--- config.mk ---
export PLATFORM = asap7
export DESIGN_NAME = multicycle_ctrl_flat
export DESIGN_NICKNAME = d
export VERILOG_FILES = /design/src/rtl/mips_ctrl_pkg.sv /design/src/rtl/multicycle_ctrl_if.sv /design/src/rtl/ctrl_outdec.sv /design/src/rtl/multicycle_ctrl.sv /design/src/flat_wrapper.sv
export SDC_FILE = /design/constraint.sdc
export NUM_CORES = 1
export LEC_CHECK = 0
export BUFFER_PORTS_ARGS = -buffer_cell BUFx2_ASAP7_75t_R
export CAP_MARGIN = 20
export CELL_PAD_IN_SITES_DETAIL_PLACEMENT = 1
export CELL_PAD_IN_SITES_GLOBAL_PLACEMENT = 1
export CORE_MARGIN = 1
export CORE_UTILIZATION = 40
export CORNER = WC
export CTS_BUF_LIST = BUFx2_ASAP7_75t_R
export CTS_CLUSTER_DIAMETER = 20
export DETAILED_ROUTE_END_ITERATION = 10
export PLACE_DENSITY_LB_ADDON = 0.1
export SYNTH_ARGS = -nofsm -noshare
export SYNTH_HDL_FRONTEND = slang
export SYNTH_SLANG_ARGS = --single-unit
--- constraint.sdc ---
# times in ps, capacitances in fF
create_clock -name clk -period 459 [get_ports clk]
set_clock_uncertainty 20 [all_clocks]
set_input_delay 91.8 -clock clk [delete_from_list [all_inputs] [get_ports clk]]
set_output_delay 91.8 -clock clk [all_outputs]
set_load 0.5 [all_outputs]
--- src/rtl/mips_ctrl_pkg.sv ---
// mips_ctrl_pkg: shared types and encodings for the multicycle MIPS controller.
// Holds the state enum, opcode/aluop/mux encodings, the packed control word
// carried from the output decoder to the top, and the I-type aluop helper.
package mips_ctrl_pkg;

    typedef enum logic [3:0] {
        S_FETCH, S_DECODE, S_MEMADR, S_MEMRD, S_MEMWB, S_MEMWR, S_EXEC,
        S_ALUWB, S_BRANCH, S_IEXEC, S_IWB, S_JUMP, S_TRAP
    } state_t;

    localparam logic [5:0] OP_LW   = 6'b100011;
    localparam logic [5:0] OP_SW   = 6'b101011;
    localparam logic [5:0] OP_R    = 6'b000000;
    localparam logic [5:0] OP_BEQ  = 6'b000100;
    localparam logic [5:0] OP_BNE  = 6'b000101;
    localparam logic [5:0] OP_ADDI = 6'b001000;
    localparam logic [5:0] OP_ANDI = 6'b001100;
    localparam logic [5:0] OP_ORI  = 6'b001101;
    localparam logic [5:0] OP_SLTI = 6'b001010;
    localparam logic [5:0] OP_J    = 6'b000010;

    localparam logic [2:0] ALU_ADD   = 3'b000;
    localparam logic [2:0] ALU_SUB   = 3'b001;
    localparam logic [2:0] ALU_FUNCT = 3'b010;
    localparam logic [2:0] ALU_AND   = 3'b011;
    localparam logic [2:0] ALU_OR    = 3'b100;
    localparam logic [2:0] ALU_SLT   = 3'b101;

    localparam logic [1:0] SRCB_REG   = 2'b00;
    localparam logic [1:0] SRCB_FOUR  = 2'b01;
    localparam logic [1:0] SRCB_IMM   = 2'b10;
    localparam logic [1:0] SRCB_IMMSH = 2'b11;

    localparam logic [1:0] PC_ALU    = 2'b00;
    localparam logic [1:0] PC_ALUOUT = 2'b01;
    localparam logic [1:0] PC_JUMP   = 2'b10;
    localparam logic [1:0] PC_EXC    = 2'b11;

    typedef struct packed {
        logic       mem_req;
        logic       iord;
        logic       irwrite;
        logic       pcwrite;
        logic       memwrite;
        logic       regwrite;
        logic       memtoreg;
        logic       regdst;
        logic       alusrca;
        logic [1:0] alusrcb;
        logic [1:0] pcsrc;
        logic [2:0] aluop;
        logic       branch;
        logic       branch_ne;
        logic       zeroext;
        logic       illegal_op;
    } ctrl_t;

    function automatic logic [2:0] imm_aluop(input logic [5:0] op);
        return op == OP_ANDI ? ALU_AND :
               op == OP_ORI  ? ALU_OR  :
               op == OP_SLTI ? ALU_SLT : ALU_ADD;
    endfunction

endpackage

--- src/rtl/multicycle_ctrl_if.sv ---
// multicycle_ctrl_if: controller <-> datapath bundle.
// master (controller): receives op/mem_ready, drives every strobe, mux select
// and the state_dbg debug view. slave (datapath side): the mirror image.
interface multicycle_ctrl_if;
    logic [5:0] op;
    logic       mem_ready;
    logic       mem_req;
    logic       memtoreg;
    logic       regdst;
    logic       iord;
    logic       alusrca;
    logic [1:0] alusrcb;
    logic [1:0] pcsrc;
    logic       irwrite;
    logic       pcwrite;
    logic       memwrite;
    logic       regwrite;
    logic       branch;
    logic       branch_ne;
    logic       zeroext;
    logic [2:0] aluop;
    logic       illegal_op;
    logic [3:0] state_dbg;

    modport master (
        input  op, mem_ready,
        output mem_req, memtoreg, regdst, iord, alusrca, alusrcb, pcsrc,
               irwrite, pcwrite, memwrite, regwrite, branch, branch_ne,
               zeroext, aluop, illegal_op, state_dbg
    );

    modport slave (
        output op, mem_ready,
        input  mem_req, memtoreg, regdst, iord, alusrca, alusrcb, pcsrc,
               irwrite, pcwrite, memwrite, regwrite, branch, branch_ne,
               zeroext, aluop, illegal_op, state_dbg
    );
endinterface

--- src/rtl/ctrl_outdec.sv ---
// ctrl_outdec: combinational control-word decode for the multicycle controller.
// Ports: state (current FSM state), op_q (opcode latched in DECODE),
// done (current memory access completes), c (full control word).
module ctrl_outdec
    import mips_ctrl_pkg::*;
(
    input  state_t     state,
    input  logic [5:0] op_q,
    input  logic       done,
    output ctrl_t      c
);
    always_comb begin
        c = '0;
        case (state)
            S_FETCH: begin
                c.mem_req = 1'b1;
                c.alusrcb = SRCB_FOUR;
                // IR and PC only commit once the fetch actually returns data
                c.irwrite = done;
                c.pcwrite = done;
            end
            S_DECODE: c.alusrcb = SRCB_IMMSH;
            S_MEMADR: begin
                c.alusrca = 1'b1;
                c.alusrcb = SRCB_IMM;
            end
            S_MEMRD: begin
                c.mem_req = 1'b1;
                c.iord    = 1'b1;
            end
            S_MEMWB: begin
                c.memtoreg = 1'b1;
                c.regwrite = 1'b1;
            end
            S_MEMWR: begin
                c.mem_req  = 1'b1;
                c.iord     = 1'b1;
                c.memwrite = 1'b1;
            end
            S_EXEC: begin
                c.alusrca = 1'b1;
                c.aluop   = ALU_FUNCT;
            end
            S_ALUWB: begin
                c.regdst   = 1'b1;
                c.regwrite = 1'b1;
            end
            S_BRANCH: begin
                c.alusrca   = 1'b1;
                c.aluop     = ALU_SUB;
                c.pcsrc     = PC_ALUOUT;
                c.branch    = op_q == OP_BEQ;
                c.branch_ne = op_q == OP_BNE;
            end
            S_IEXEC: begin
                c.alusrca = 1'b1;
                c.alusrcb = SRCB_IMM;
                c.aluop   = imm_aluop(op_q);
                c.zeroext = op_q == OP_ANDI || op_q == OP_ORI;
            end
            S_IWB: c.regwrite = 1'b1;
            S_JUMP: begin
                c.pcsrc   = PC_JUMP;
                c.pcwrite = 1'b1;
            end
            S_TRAP: begin
                c.pcsrc      = PC_EXC;
                c.pcwrite    = 1'b1;
                c.illegal_op = 1'b1;
            end
            default: c = '0;
        endcase
    end
endmodule

--- src/rtl/multicycle_ctrl.sv ---
// multicycle_ctrl: main FSM controller for the multicycle MIPS core.
// Ports: clk, reset (sync, active-high), bus (master modport: op/mem_ready in,
// all datapath strobes, mux selects, aluop, illegal_op and state_dbg out).
module multicycle_ctrl
    import mips_ctrl_pkg::*;
#(
    parameter bit MEM_HANDSHAKE = 1'b1,
    parameter bit EN_BNE        = 1'b1,
    parameter bit EN_IMM_LOGIC  = 1'b1
) (
    input logic             clk,
    input logic             reset,
    multicycle_ctrl_if.master bus
);
    state_t     state, state_n;
    logic [5:0] op_q;
    logic       done;
    ctrl_t      c, o;

    assign done = !MEM_HANDSHAKE || bus.mem_ready;

    always_ff @(posedge clk) begin
        if (reset) begin
            state <= S_FETCH;
            op_q  <= '0;
        end else begin
            state <= state_n;
            if (state == S_DECODE) op_q <= bus.op;
        end
    end

    always_comb begin
        state_n = state;
        case (state)
            S_FETCH:  state_n = done ? S_DECODE : S_FETCH;
            S_DECODE: case (bus.op)
                OP_LW, OP_SW:              state_n = S_MEMADR;
                OP_R:                      state_n = S_EXEC;
                OP_BEQ:                    state_n = S_BRANCH;
                OP_BNE:                    state_n = EN_BNE ? S_BRANCH : S_TRAP;
                OP_ADDI:                   state_n = S_IEXEC;
                OP_ANDI, OP_ORI, OP_SLTI:  state_n = EN_IMM_LOGIC ? S_IEXEC : S_TRAP;
                OP_J:                      state_n = S_JUMP;
                default:                   state_n = S_TRAP;
            endcase
            S_MEMADR: state_n = op_q == OP_LW ? S_MEMRD : S_MEMWR;
            S_MEMRD:  state_n = done ? S_MEMWB : S_MEMRD;
            S_MEMWR:  state_n = done ? S_FETCH : S_MEMWR;
            S_EXEC:   state_n = S_ALUWB;
            S_BRANCH: state_n = S_FETCH;
            S_IEXEC:  state_n = S_IWB;
            default:  state_n = S_FETCH;
        endcase
    end

    ctrl_outdec u_outdec (
        .state (state),
        .op_q  (op_q),
        .done  (done),
        .c     (c)
    );

    // Everything is forced low while reset is held, even before the first edge.
    assign o              = reset ? '0 : c;
    assign bus.state_dbg  = reset ? 4'd0 : state;
    assign bus.mem_req    = o.mem_req;
    assign bus.iord       = o.iord;
    assign bus.irwrite    = o.irwrite;
    assign bus.pcwrite    = o.pcwrite;
    assign bus.memwrite   = o.memwrite;
    assign bus.regwrite   = o.regwrite;
    assign bus.memtoreg   = o.memtoreg;
    assign bus.regdst     = o.regdst;
    assign bus.alusrca    = o.alusrca;
    assign bus.alusrcb    = o.alusrcb;
    assign bus.pcsrc      = o.pcsrc;
    assign bus.aluop      = o.aluop;
    assign bus.branch     = o.branch;
    assign bus.branch_ne  = o.branch_ne;
    assign bus.zeroext    = o.zeroext;
    assign bus.illegal_op = o.illegal_op;
endmodule

--- src/flat_wrapper.sv ---
// flat-port wrapper written by rule: the top's interface ports become plain ports
module multicycle_ctrl_flat import mips_ctrl_pkg::*;
#(
    parameter bit MEM_HANDSHAKE = 1'b1,
    parameter bit EN_BNE        = 1'b1,
    parameter bit EN_IMM_LOGIC  = 1'b1
)
  (clk, reset, bus_op, bus_mem_ready, bus_mem_req, bus_memtoreg, bus_regdst, bus_iord, bus_alusrca, bus_alusrcb, bus_pcsrc, bus_irwrite, bus_pcwrite, bus_memwrite, bus_regwrite, bus_branch, bus_branch_ne, bus_zeroext, bus_aluop, bus_illegal_op, bus_state_dbg);
  multicycle_ctrl_if bus_i ();
  input logic clk;
  input logic reset;
  input wire logic [$bits(bus_i.op)-1:0] bus_op;
  input wire logic [$bits(bus_i.mem_ready)-1:0] bus_mem_ready;
  output wire logic [$bits(bus_i.mem_req)-1:0] bus_mem_req;
  output wire logic [$bits(bus_i.memtoreg)-1:0] bus_memtoreg;
  output wire logic [$bits(bus_i.regdst)-1:0] bus_regdst;
  output wire logic [$bits(bus_i.iord)-1:0] bus_iord;
  output wire logic [$bits(bus_i.alusrca)-1:0] bus_alusrca;
  output wire logic [$bits(bus_i.alusrcb)-1:0] bus_alusrcb;
  output wire logic [$bits(bus_i.pcsrc)-1:0] bus_pcsrc;
  output wire logic [$bits(bus_i.irwrite)-1:0] bus_irwrite;
  output wire logic [$bits(bus_i.pcwrite)-1:0] bus_pcwrite;
  output wire logic [$bits(bus_i.memwrite)-1:0] bus_memwrite;
  output wire logic [$bits(bus_i.regwrite)-1:0] bus_regwrite;
  output wire logic [$bits(bus_i.branch)-1:0] bus_branch;
  output wire logic [$bits(bus_i.branch_ne)-1:0] bus_branch_ne;
  output wire logic [$bits(bus_i.zeroext)-1:0] bus_zeroext;
  output wire logic [$bits(bus_i.aluop)-1:0] bus_aluop;
  output wire logic [$bits(bus_i.illegal_op)-1:0] bus_illegal_op;
  output wire logic [$bits(bus_i.state_dbg)-1:0] bus_state_dbg;
  assign bus_i.op = bus_op;
  assign bus_i.mem_ready = bus_mem_ready;
  assign bus_mem_req = bus_i.mem_req;
  assign bus_memtoreg = bus_i.memtoreg;
  assign bus_regdst = bus_i.regdst;
  assign bus_iord = bus_i.iord;
  assign bus_alusrca = bus_i.alusrca;
  assign bus_alusrcb = bus_i.alusrcb;
  assign bus_pcsrc = bus_i.pcsrc;
  assign bus_irwrite = bus_i.irwrite;
  assign bus_pcwrite = bus_i.pcwrite;
  assign bus_memwrite = bus_i.memwrite;
  assign bus_regwrite = bus_i.regwrite;
  assign bus_branch = bus_i.branch;
  assign bus_branch_ne = bus_i.branch_ne;
  assign bus_zeroext = bus_i.zeroext;
  assign bus_aluop = bus_i.aluop;
  assign bus_illegal_op = bus_i.illegal_op;
  assign bus_state_dbg = bus_i.state_dbg;
  multicycle_ctrl #(.MEM_HANDSHAKE(MEM_HANDSHAKE), .EN_BNE(EN_BNE), .EN_IMM_LOGIC(EN_IMM_LOGIC)) u_core (.clk(clk), .reset(reset), .bus(bus_i));
endmodule
# Word level (Yosys, flattened, before mapping)
# Index checks and enable logic that the tools add are counted.
[word_totals]
register_bits = 10
inputBits = 9
elab_cells = 67
[classes]
n_eq_ne = 27
muxes = 26
reduce_logical = 12
[ops]
columns = ["cell", "n"]
rows = [
  ["6-bit by 4-bit == test with 1-bit output, second input constant", 7],
  ["4-bit case mux with 7 select lines", 1],
  ["6-bit by 3-bit == test with 1-bit output, second input constant", 4],
  ["4-bit == test, second input constant", 5],
  ["20-bit two-way mux", 1],
  ["4-bit case mux with 5 select lines", 1],
  ["6-bit == test, second input constant", 3],
  ["3-bit two-way mux", 6],
  ["4-bit by 3-bit == test with 1-bit output, second input constant", 4],
  ["2-bit case mux with 3 select lines", 2],
  ["1-bit two-way mux", 11],
  ["2-bit OR reduction", 5],
  ["3-bit case mux with 3 select lines", 1],
  ["4-bit by 2-bit == test with 1-bit output, second input constant", 2],
  ["4-bit OR reduction", 2],
  ["6-bit by 2-bit == test with 1-bit output, second input constant", 1],
  ["6-bit zero test", 1],
  ["3-bit OR reduction", 2],
  ["4-bit by 1-bit == test with 1-bit output, second input constant", 1],
  ["4-bit zero test", 1],
  ["4-bit two-way mux", 1],
  ["2-bit two-way mux", 1],
  ["1-bit case mux with 2 select lines", 1],
  ["1-bit logical OR", 1],
]

# Depth between registers and ports, before layout
# Gate-level depths: netlist of run 1.
[logic_depth]
ltp_word = 6
ltp_mapped = 7
depth_no_buf = 5

# By module
# Synthesis of run 1 repeated with hierarchy kept, for this count alone.
[hier_totals]
hier_cells = 170
area_unflattened_um2 = 18.108
[modules_own_cells]
columns = ["mod", "n_inst", "cells_each", "area_each_um2", "seq_area_each_um2"]
rows = [
  ["multicycle_ctrl", 1, 116, 12.962, 2.916],
  ["ctrl_outdec", 1, 54, 5.147, 0.000],
]

# Worst setup path after synthesis of run 1
# Ideal clock, no wire load.
[synth_path]
kind = "register to output"
from = "register u_core.state[0]"
to = "output bus_aluop[0]"
arrival_ps = 322.6
slack_ps = 24.6
path_stages_with_launch = 6
path_buffers = 1
path_cell_list = "DFFHQNx1 > INVx1 > AND3x1 > AND5x1 > AO32x1 > BUFx2"
[synth_via]
elab_chain_len = 3
elab_cells_between_ends = 5
classes_between = "eq/ne: 3; mux: 2"
[synth_rtl]
columns = ["item", "line_no", "rtl"]
rows = [
  ["from (decl)", "multicycle_ctrl.sv:15", "state_t state, state_n;"],
  ["from (signal assigned)", "multicycle_ctrl.sv:27", "state <= state_n;"],
  ["4-bit == test / 4-bit by 3-bit == test with 1-bit output (equally long branches)", "ctrl_outdec.sv:14", "case (state)"],
  ["3-bit case mux with 3 select lines (*)", "ctrl_outdec.sv:14", ""],
  ["20-bit two-way mux (*)", "multicycle_ctrl.sv:64", "assign o = reset ? '0 : c;"],
  ["to (decl)", "flat_wrapper.sv:28", "output wire logic [$bits(bus_i.aluop)-1:0] bus_aluop;"],
]
# Every way passes the cells marked *; elsewhere a longest branch is shown, timed or not.

# Worst setup path after layout of run 1
[layout_path]
from = "register u_core.state[2]"
to = "output bus_pcwrite"
[layout_via]
elab_chain_len = 4
elab_cells_between_ends = 6
classes_between = "eq/ne: 2; mux: 2; reduce/logical: 2"
[layout_rtl]
columns = ["item", "line_no", "rtl"]
rows = [
  ["4-bit == test", "ctrl_outdec.sv:14", ""],
  ["2-bit OR reduction (no line)", "-", ""],
  ["1-bit case mux with 2 select lines (*)", "ctrl_outdec.sv:14", ""],
  ["20-bit two-way mux (*)", "multicycle_ctrl.sv:64", ""],
  ["to (decl)", "flat_wrapper.sv:22", "output wire logic [$bits(bus_i.pcwrite)-1:0] bus_pcwrite;"],
]
# Marks and branches as above.

==> impl_metrics.toml, run 1 <==
[status]
status = "finished, violations left"
violations = "setup timing"

[routing]
via_per_inst = 6.201
first_pass_iters = 4
wl_per_cell_um = 1.850
first_iter_violations = 43
vias = 1451
wl_um = 433
drc = 0
antenna_left = 0

[power_and_ir_drop]
pwr-share-comb_pct = 45.6
max-vdd-ir-drop_mv = 1.049
p_seq_share_pct = 36.3
p_int_mw = 0.04735
switching_share_pct = 33.85
power_leakage_nw = 357.9
power_density_nw_per_um2 = 3383
p_switching_mw = 0.02441
p_clk_share_pct = 18.1

[timing]
worstMarginPinSlew_ps = 92.18
relSlewSlack_pct = 71.19
hold_violations = 0
fin_crit_sh_pct = 103.8
rsz0062_at_grt = "true"
fmax_mhz = 2099
finalSetupViolCount = 7
period_needed_ps = 476.4
tns_ps = -88.72
fin_ws_ps = -17.35
slew_viol_final = 0

[final_layout]
finalInstanceArea_sq_um = 21.32
area.growth.synth_to_final_pct = 42.50
drive_gt1_share_pct = 63.16
nets = 200
diodes = 0
fin_util_pct = 59.33
fillers = 299

[synthesis]
ys.flop_type = "DFFHQNx1"
yosysSeqAreaShare_pct = 19.49
synth_common_cells = "AND3x1, OA21x2, DFFHQNx1, INVx1"
yosysWarningCount = 1
netlist.area_leader.share_pct = 19.49
synth_nets = 147
syn_avg_cell_area_sq_um = 0.1084
synth_area_sq_um = 14.96
async_flop_share_pct = 0
synth.distinct_cells = 29
synth_most_common_cell = "AND3x1"
synth.area.top_cells = "DFFHQNx1, AND3x1, OA21x2, OA211x2, AND2x2"
synth_seq_cells = 10
syn_inst = 138
yosys.area.top_type = "DFFHQNx1"

[critical_path]
endpoint_kind = "primary output"
path_max_fanout = 4
critical_path_arrival_ps = 365
worst-setup-path-type = "reg2out"
cp-start-kind = "flop"
required_ps = 347

[clocking]
cts_hold_buf = 0
numCtsBuffers = 3
clock-sinks = 10
clkLatencyLatePin_ps = 60
cts_max_path_buffers = 2
htreeDepth = 1
clk_pin_slew_ps = 33
cts_tree = "done"
cts-root-buf = "BUFx2"

[global_routing]
grt_max_degree = 11
overflow = 0
gr-usage-all-layers_pct = 7.917
grt_pass1_wl_um = 674
grt_pass1_vias = 1421

[place]
globalplace.congestion = 0.4983
hpwl_um = 302.1
dpl_cell_area_sq_um = 17.89
pre_cts_ws_ps = 9.593
port-buffer-count = 32

[floorplanning]
ios = 33
dieWidth_um = 8.115
fp.dieArea_sq_um = 65.85
rows = 22
die_h_um = 8.115
initial_core_util_pct = 41.64
core_sq_um = 35.93

[worst_hold_path]
hold_path_class = "in2reg"

[job]
cap_violations = 0
==> cell families after synthesis <==
family	synth area share (%)
simple gates	40.35
compound gates	23.10
buf+inv	14.91
flops	19.49
xor+xnor	2.144
==> final timing paths <==
| kind | start | endpoint | slack [ps] | cells after the start |
|---|---|---|---|---|
| worst max-delay path | u_core.state[2]$_SDFF_PP0_ | bus_pcwrite | -17 | 7 |
| worst min-delay path | bus_op[5] | u_core.op_q[5]$_SDFFE_PP0P_ | 71 | 2 |
| worst max register to register | u_core.state[2]$_SDFF_PP0_ | u_core.state[2]$_SDFF_PP0_ | 13 | 8 |
| worst min register to register | u_core.op_q[3]$_SDFFE_PP0P_ | u_core.op_q[3]$_SDFFE_PP0P_ | 110 | 2 |
==> cells in the final DEF (no fill, tap or decap), drive strengths merged <==
cell	Yosys	final
AND4	5	5
OR4	7	7
NOR2	6	6
OR5	1	1
NAND3	1	1
AND5	2	2
OR2	6	6
OAI21	1	1
AO21	6	6
OA211	9	9
AOI211	1	1
BUF	18	69
AOI21	3	3
INV	13	14
DFFHQN	10	10
NAND2	3	3
AND2	9	9
OA21	11	11
AND3	16	16
AO32	1	1
XOR2	2	2
OR3	7	7
==> layer usage <==
metal / up-vias / global-route usage [%] / wire length (um) / share of wire (%)
M2: 773 / 18.09 / 170 / 39
M4: 11 / 1.935 / 32 / 7.4
M7: - / 0 / 0 / 0
M6: 0 / 0 / 0 / 0
M3: 78 / 16.55 / 224 / 52
M1: 587 / - / - / -
M5: 2 / 1.638 / 5 / 1.2
==> worst max-delay path: stages (launching register included) <==
cell	delay, ps
DFFHQNx1	104
BUFx6f	42
INVx6	11
AND3x1	23
AO21x1	35
AND2x4	29
OR2x2	34
BUFx3	26
==> power groups by stage <==
stage          logic [mW]  registers, mW  clock network (mW)
2_1_floorplan      0.0218         0.0264                   0
5_1_grt            0.0344         0.0263              0.0140
6_report           0.0329         0.0262              0.0130
3_5_place_dp       0.0259         0.0268                   0
4_1_cts            0.0305         0.0261              0.0131
3_3_place_gp       0.0255         0.0267                   0
==> flip-flops by register name (all words and copies together), names as in the netlist <==
| register | count |
|---|---|
| u_core.op_q | 6 |
| u_core.state | 4 |
==> final cells by class <==
type	count	area (sq um)	share of cell area, %
timing repair buffer	66	5.701	26.74
clock buffer	3	0.2187	1.026
multi-input combinational	97	10.42	48.91
sequential	10	2.916	13.68
clock inverter	1	0.05832	0.2736
tap	44	1.283	6.019
inverter	13	0.7144	3.352
==> metrics by stage <==
step	power [mW]	instances	hold slack, ps
floorplan	0.04829	138	123.7
global placement	0.05222	208	107.6
detailed placement	0.05271	208	108.5
CTS	0.06970	229	70.13
global route	0.07469	234	68.41
finish	0.07212	234	70.57
==> timing repair <==
item,in CTS,in global routing
setup endpoints to repair,11,14
pin swaps,9,8
gates resized for setup,27,20
setup buffers,17,5
cloned,0,0
No activity file was read; power rests on OpenSTA's default activity.
==> run 2: changes to the inputs <==
--- a/config.mk
+++ b/config.mk
@@ -16,6 +16,7 @@
 export CTS_CLUSTER_DIAMETER = 20
 export DETAILED_ROUTE_END_ITERATION = 10
 export PLACE_DENSITY_LB_ADDON = 0.1
+export SKIP_CTS_REPAIR_TIMING = 1
 export SYNTH_ARGS = -nofsm -noshare
 export SYNTH_HDL_FRONTEND = slang
 export SYNTH_SLANG_ARGS = --single-unit
==> constraint.sdc (replaced) <==
# times in ps, capacitances in fF
create_clock -name clk -period 570 [get_ports clk]
set_clock_uncertainty 20 [all_clocks]
set_input_delay 114 -clock clk [delete_from_list [all_inputs] [get_ports clk]]
set_output_delay 114 -clock clk [all_outputs]
set_load 0.5 [all_outputs]
==> run 2 against run 1 <==
The run now ends clean. Hold slack better by 24 ps. Combinational power down 40%. Register-to-register slack gained 120 ps. Routed wire length is 17% lower. Global-route usage is 0.99 points lower. Setup slack improved by 50 ps. Power fell by 29%. Largest cell class unchanged.
==> impl_metrics.toml, run 2 (same netlist as run 1, synthesis figures left out) <==
[place]
port-buffer-count = 32
globalplace.congestion = 0.4803
dpl_cell_area_sq_um = 17.35
hpwl_um = 285.7

[routing]
first_pass_iters = 2
via_per_inst = 6.200
antenna_left = 0
drc = 0
first_iter_violations = 9
wl_um = 359
m4_length_um = 29
route.m3.wl_um = 162
wl_per_cell_um = 1.751
vias = 1271
wl_m2_um = 160

[timing]
slew_viol_final = 0
tns_ps = 0
rsz0062_at_grt = "false"
period_needed_ps = 537.6
fin_hold_ws_ps = 94.50
fin_crit_sh_pct = 94.31
hold_violations = 0
finalSetupViolCount = 0
relSlewSlack_pct = 63.45
worstMarginPinSlew_ps = 117.0
fmax_mhz = 1860

[final_layout]
largest_reg_flops = 6
reg_top3 = "u_core.op_q (6), u_core.state (4)"
diodes = 0
regMostFlops = "u_core.op_q"
finalInstanceArea_sq_um = 17.64
most-common-layout-cells = "BUFx2, AND3x1, OA21x2"
fillers = 276
nets = 171
area.growth.synth_to_final_pct = 17.93
drive_gt1_share_pct = 52.80
layout_commonest_cell = "BUFx2"

[critical_path]
endpoint_kind = "primary output"
critical_path_arrival_ps = 404
cp-start-kind = "flop"
path_delay_family = "simple AND/OR/NAND/NOR gates"
path_cells = "BUFx2, AND3x1, AND3x1, AND4x1, BUFx2"
required_ps = 436
worst-setup-path-type = "reg2out"
path_max_fanout = 15
cp_slowest_stage_delay_ps = 85
timing.critical_path.buf_inv = 2
cp_slowest_cell = "DFFHQNx1"

[power_and_ir_drop]
power_density_nw_per_um2 = 2922
pwr-share-comb_pct = 38.4
fin_total_pwr_mw = 0.05154
p_clk_share_pct = 20.6
power_leakage_nw = 248.2
p_switching_mw = 0.01772
p_seq_share_pct = 41.1
switching_share_pct = 34.38
max-vdd-ir-drop_mv = 0.7837
p_int_mw = 0.03357

[floorplanning]
ios = 33
core_sq_um = 35.93
die_h_um = 8.115
fp.dieArea_sq_um = 65.85
initial_core_util_pct = 41.64
rows = 22
dieWidth_um = 8.115

[clocking]
cts_tree = "done"
clkLatencyLatePin_ps = 59
cts-root-buf = "BUFx2"
numCtsBuffers = 3
cts_max_path_buffers = 2
htreeDepth = 1
clock-sinks = 10
clk_pin_slew_ps = 34

[worst_hold_path]
hold_path_class = "in2reg"

[global_routing]
grt_pass1_vias = 1250
overflow = 0
grt_pass1_wl_um = 591
gr-usage-all-layers_pct = 6.923
grt_max_degree = 16

[status]
status = "complete, no violations"

[job]
cap_violations = 0
run 2: changes by cell type in the layout (fill, tap and decap cells not counted), moves of 2 or more:
cell and delta:
BUFx6f -8, BUFx3 -21, AND2x4 -2, AND3x4 -2
AND3x1 +4, AND3x2 -2, INVx3 -2, AND2x2 +2
run 2: cell type report:
class | instances | area, sq um | share of cell area (%)
clock buffer | 3 | 0.2187 | 1.240
clock inverter | 1 | 0.05832 | 0.3306
inverter | 13 | 0.6415 | 3.636
multi-input combinational | 97 | 9.812 | 55.62
sequential | 10 | 2.931 | 16.61
tap | 44 | 1.283 | 7.273
timing repair buffer | 37 | 2.697 | 15.29
run 2: worst paths after layout:
kind / startpoint / endpoint / slack (ps) / cells after the start
min: bus_op[5] / u_core.op_q[5]$_SDFFE_PP0P_ / 94 / 2
max: u_core.state[0]$_SDFF_PP0_ / bus_branch_ne / 32 / 5
max reg2reg: u_core.state[3]$_SDFF_PP0_ / u_core.state[2]$_SDFF_PP0_ / 131 / 5
min reg2reg: u_core.op_q[3]$_SDFFE_PP0P_ / u_core.op_q[3]$_SDFFE_PP0P_ / 107 / 2
run 2: layer usage:
metal  track usage (%)  share of wire, %  up-vias
M7                   0                 0        -
M6                   0                 0        0
M5               1.966               1.7        2
M4               2.434               8.1       13
M3               12.84                45       64
M2               16.62                45      663
M1                   -                 -      529
run 2: per-stage QoR:
stage,cells,worst slack (ps),util (%)
6_report,205,32.45,49.11
4_1_cts,205,13.97,49.07
2_1_floorplan,138,104.1,-
3_5_place_dp,201,70.98,48.30
5_1_grt,205,19.02,49.11
3_3_place_gp,201,74.34,48.30
run 2: power by group through the flow:
| stage | registers, mW | logic (mW) | clock network (mW) |
|---|---|---|---|
| floorplan | 0.0213 | 0.0176 | 0 |
| global placement | 0.0218 | 0.0196 | 0 |
| detailed placement | 0.0218 | 0.0198 | 0 |
| CTS | 0.0212 | 0.0199 | 0.0107 |
| global route | 0.0213 | 0.0209 | 0.0111 |
| finish | 0.0212 | 0.0198 | 0.0106 |
==> run 3: changes to the inputs <==
--- a/config.mk
+++ b/config.mk
@@ -5,7 +5,7 @@
 export SDC_FILE = /design/constraint.sdc
 export NUM_CORES = 1
 export LEC_CHECK = 0
-export BUFFER_PORTS_ARGS = -buffer_cell BUFx2_ASAP7_75t_R
+export BUFFER_PORTS_ARGS = -buffer_cell BUFx4_ASAP7_75t_R
 export CAP_MARGIN = 20
 export CELL_PAD_IN_SITES_DETAIL_PLACEMENT = 1
 export CELL_PAD_IN_SITES_GLOBAL_PLACEMENT = 1
==> run 3 against run 2 <==
Die area did not move. Critical path depth up 1. Power is 3.4% higher.
==> impl_metrics.toml, run 3 (same netlist as run 1, synthesis figures left out) <==
[clocking]
clkLatencyLatePin_ps = 61
cts_tree = "done"
numCtsBuffers = 3
cts_max_path_buffers = 2
cts-root-buf = "BUFx2"
clock-sinks = 10
clk_pin_slew_ps = 36
htreeDepth = 1

[global_routing]
grt_pass1_wl_um = 616
overflow = 0
gr-usage-all-layers_pct = 7.278
grt_max_degree = 16
grt_pass1_vias = 1284

[final_layout]
nets = 172
layout_commonest_cell = "BUFx4"
diodes = 0
fin_util_pct = 52.07
reg_top3 = "u_core.op_q (6), u_core.state (4)"
fillers = 282
drive_gt1_share_pct = 52.47
largest_reg_flops = 6
area.growth.synth_to_final_pct = 25.05
most-common-layout-cells = "BUFx4, AND3x1, OA21x2"
regMostFlops = "u_core.op_q"

[critical_path]
required_ps = 436
worst-setup-path-type = "reg2out"
endpoint = "bus_pcwrite"
r2r_cells = 5
path_max_fanout = 10
cp-start-kind = "flop"
endpoint_kind = "primary output"
r2r_slack_ps = 123
critical_path_arrival_ps = 421
r2r-start = "u_core.state[3]$_SDFF_PP0_"
setup.worst_path.start = "u_core.state[2]$_SDFF_PP0_"
r2r_end = "u_core.state[2]$_SDFF_PP0_"

[routing]
via_per_inst = 6.330
drc = 0
first_iter_violations = 10
antenna_left = 0
wl_um = 372
first_pass_iters = 3
vias = 1304
wl_per_cell_um = 1.806

[worst_hold_path]
worstHoldStart = "bus_op[5]"
hold_path_class = "in2reg"

[timing]
relSlewSlack_pct = 54.77
worstMarginPinSlew_ps = 144.7
rsz0062_at_grt = "false"
hold_violations = 0
tns_ps = 0
fin_crit_sh_pct = 97.40
fin_ws_ps = 14.84
slew_viol_final = 0
period_needed_ps = 555.2
finalSetupViolCount = 0
fmax_mhz = 1801

[status]
status = "complete, no violations"

[place]
hpwl_um = 302.2
globalplace.congestion = 0.4742
port-buffer-count = 32
pre_cts_ws_ps = 61.97

[floorplanning]
initial_core_util_pct = 41.64
dieWidth_um = 8.115
rows = 22
fp.dieArea_sq_um = 65.85
ios = 33
die_h_um = 8.115
core_sq_um = 35.93

[job]
cap_violations = 0

[power_and_ir_drop]
max-vdd-ir-drop_mv = 0.7814
power_density_nw_per_um2 = 2849
power_leakage_nw = 299.2
-- run 3: metrics by stage --
step                std cells  cell area, sq um  hold slack [ps]  total power, mW
finish                    206             18.71            99.84          0.05329
floorplan                 138             14.96            124.3          0.03893
global placement          202             18.43            107.9          0.04287
CTS                       206             18.71            99.12          0.05341
detailed placement        202             18.43            107.7          0.04318
global route              206             18.71            98.21          0.05496
-- run 3: cell type report --
type	instances	area (sq um)	area share, %
Tap cell	44	1.283	6.859
Clock inverter	1	0.05832	0.3118
Multi-Input combinational cell	97	9.812	52.46
Inverter	13	0.6415	3.429
Clock buffer	3	0.2187	1.169
Sequential cell	10	2.916	15.59
Timing Repair Buffer	38	3.776	20.19
-- run 3: worst min path at each step --
stage,endpoint,slack [ps],cells past startpoint
detailed placement,u_core.op_q[4]$_SDFFE_PP0P_,108,2
global placement,u_core.op_q[3]$_SDFFE_PP0P_,108,2
finish,u_core.op_q[5]$_SDFFE_PP0P_,100,2
global route,u_core.op_q[5]$_SDFFE_PP0P_,98,2
CTS,u_core.op_q[5]$_SDFFE_PP0P_,99,2
floorplan,u_core.op_q[3]$_SDFFE_PP0P_,124,3
-- run 3: routing by layer --
metal	up-vias	wire, um	GRT usage [%]
M1	531	-	-
M7	-	0	0
M6	0	0	0
M4	14	32	2.247
M3	70	177	14.09
M2	689	152	16.66
M5	0	10	2.490
-- run 3: worst max-delay path: stages, from the launching register on --
cell and delay [ps]:
DFFHQNx1 141, INVx4 41, AND3x1 35, AO21x1 35, AND2x2 34, OR2x2 34, BUFx4 38
-- run 3: power breakdown --
part           switching [mW]  internal (mW)  leakage (nW)
clock                 0.00625        0.00456          3.54
sequential            0.00219         0.0190          26.6
combinational         0.00957         0.0114           269
total                  0.0180         0.0350           299
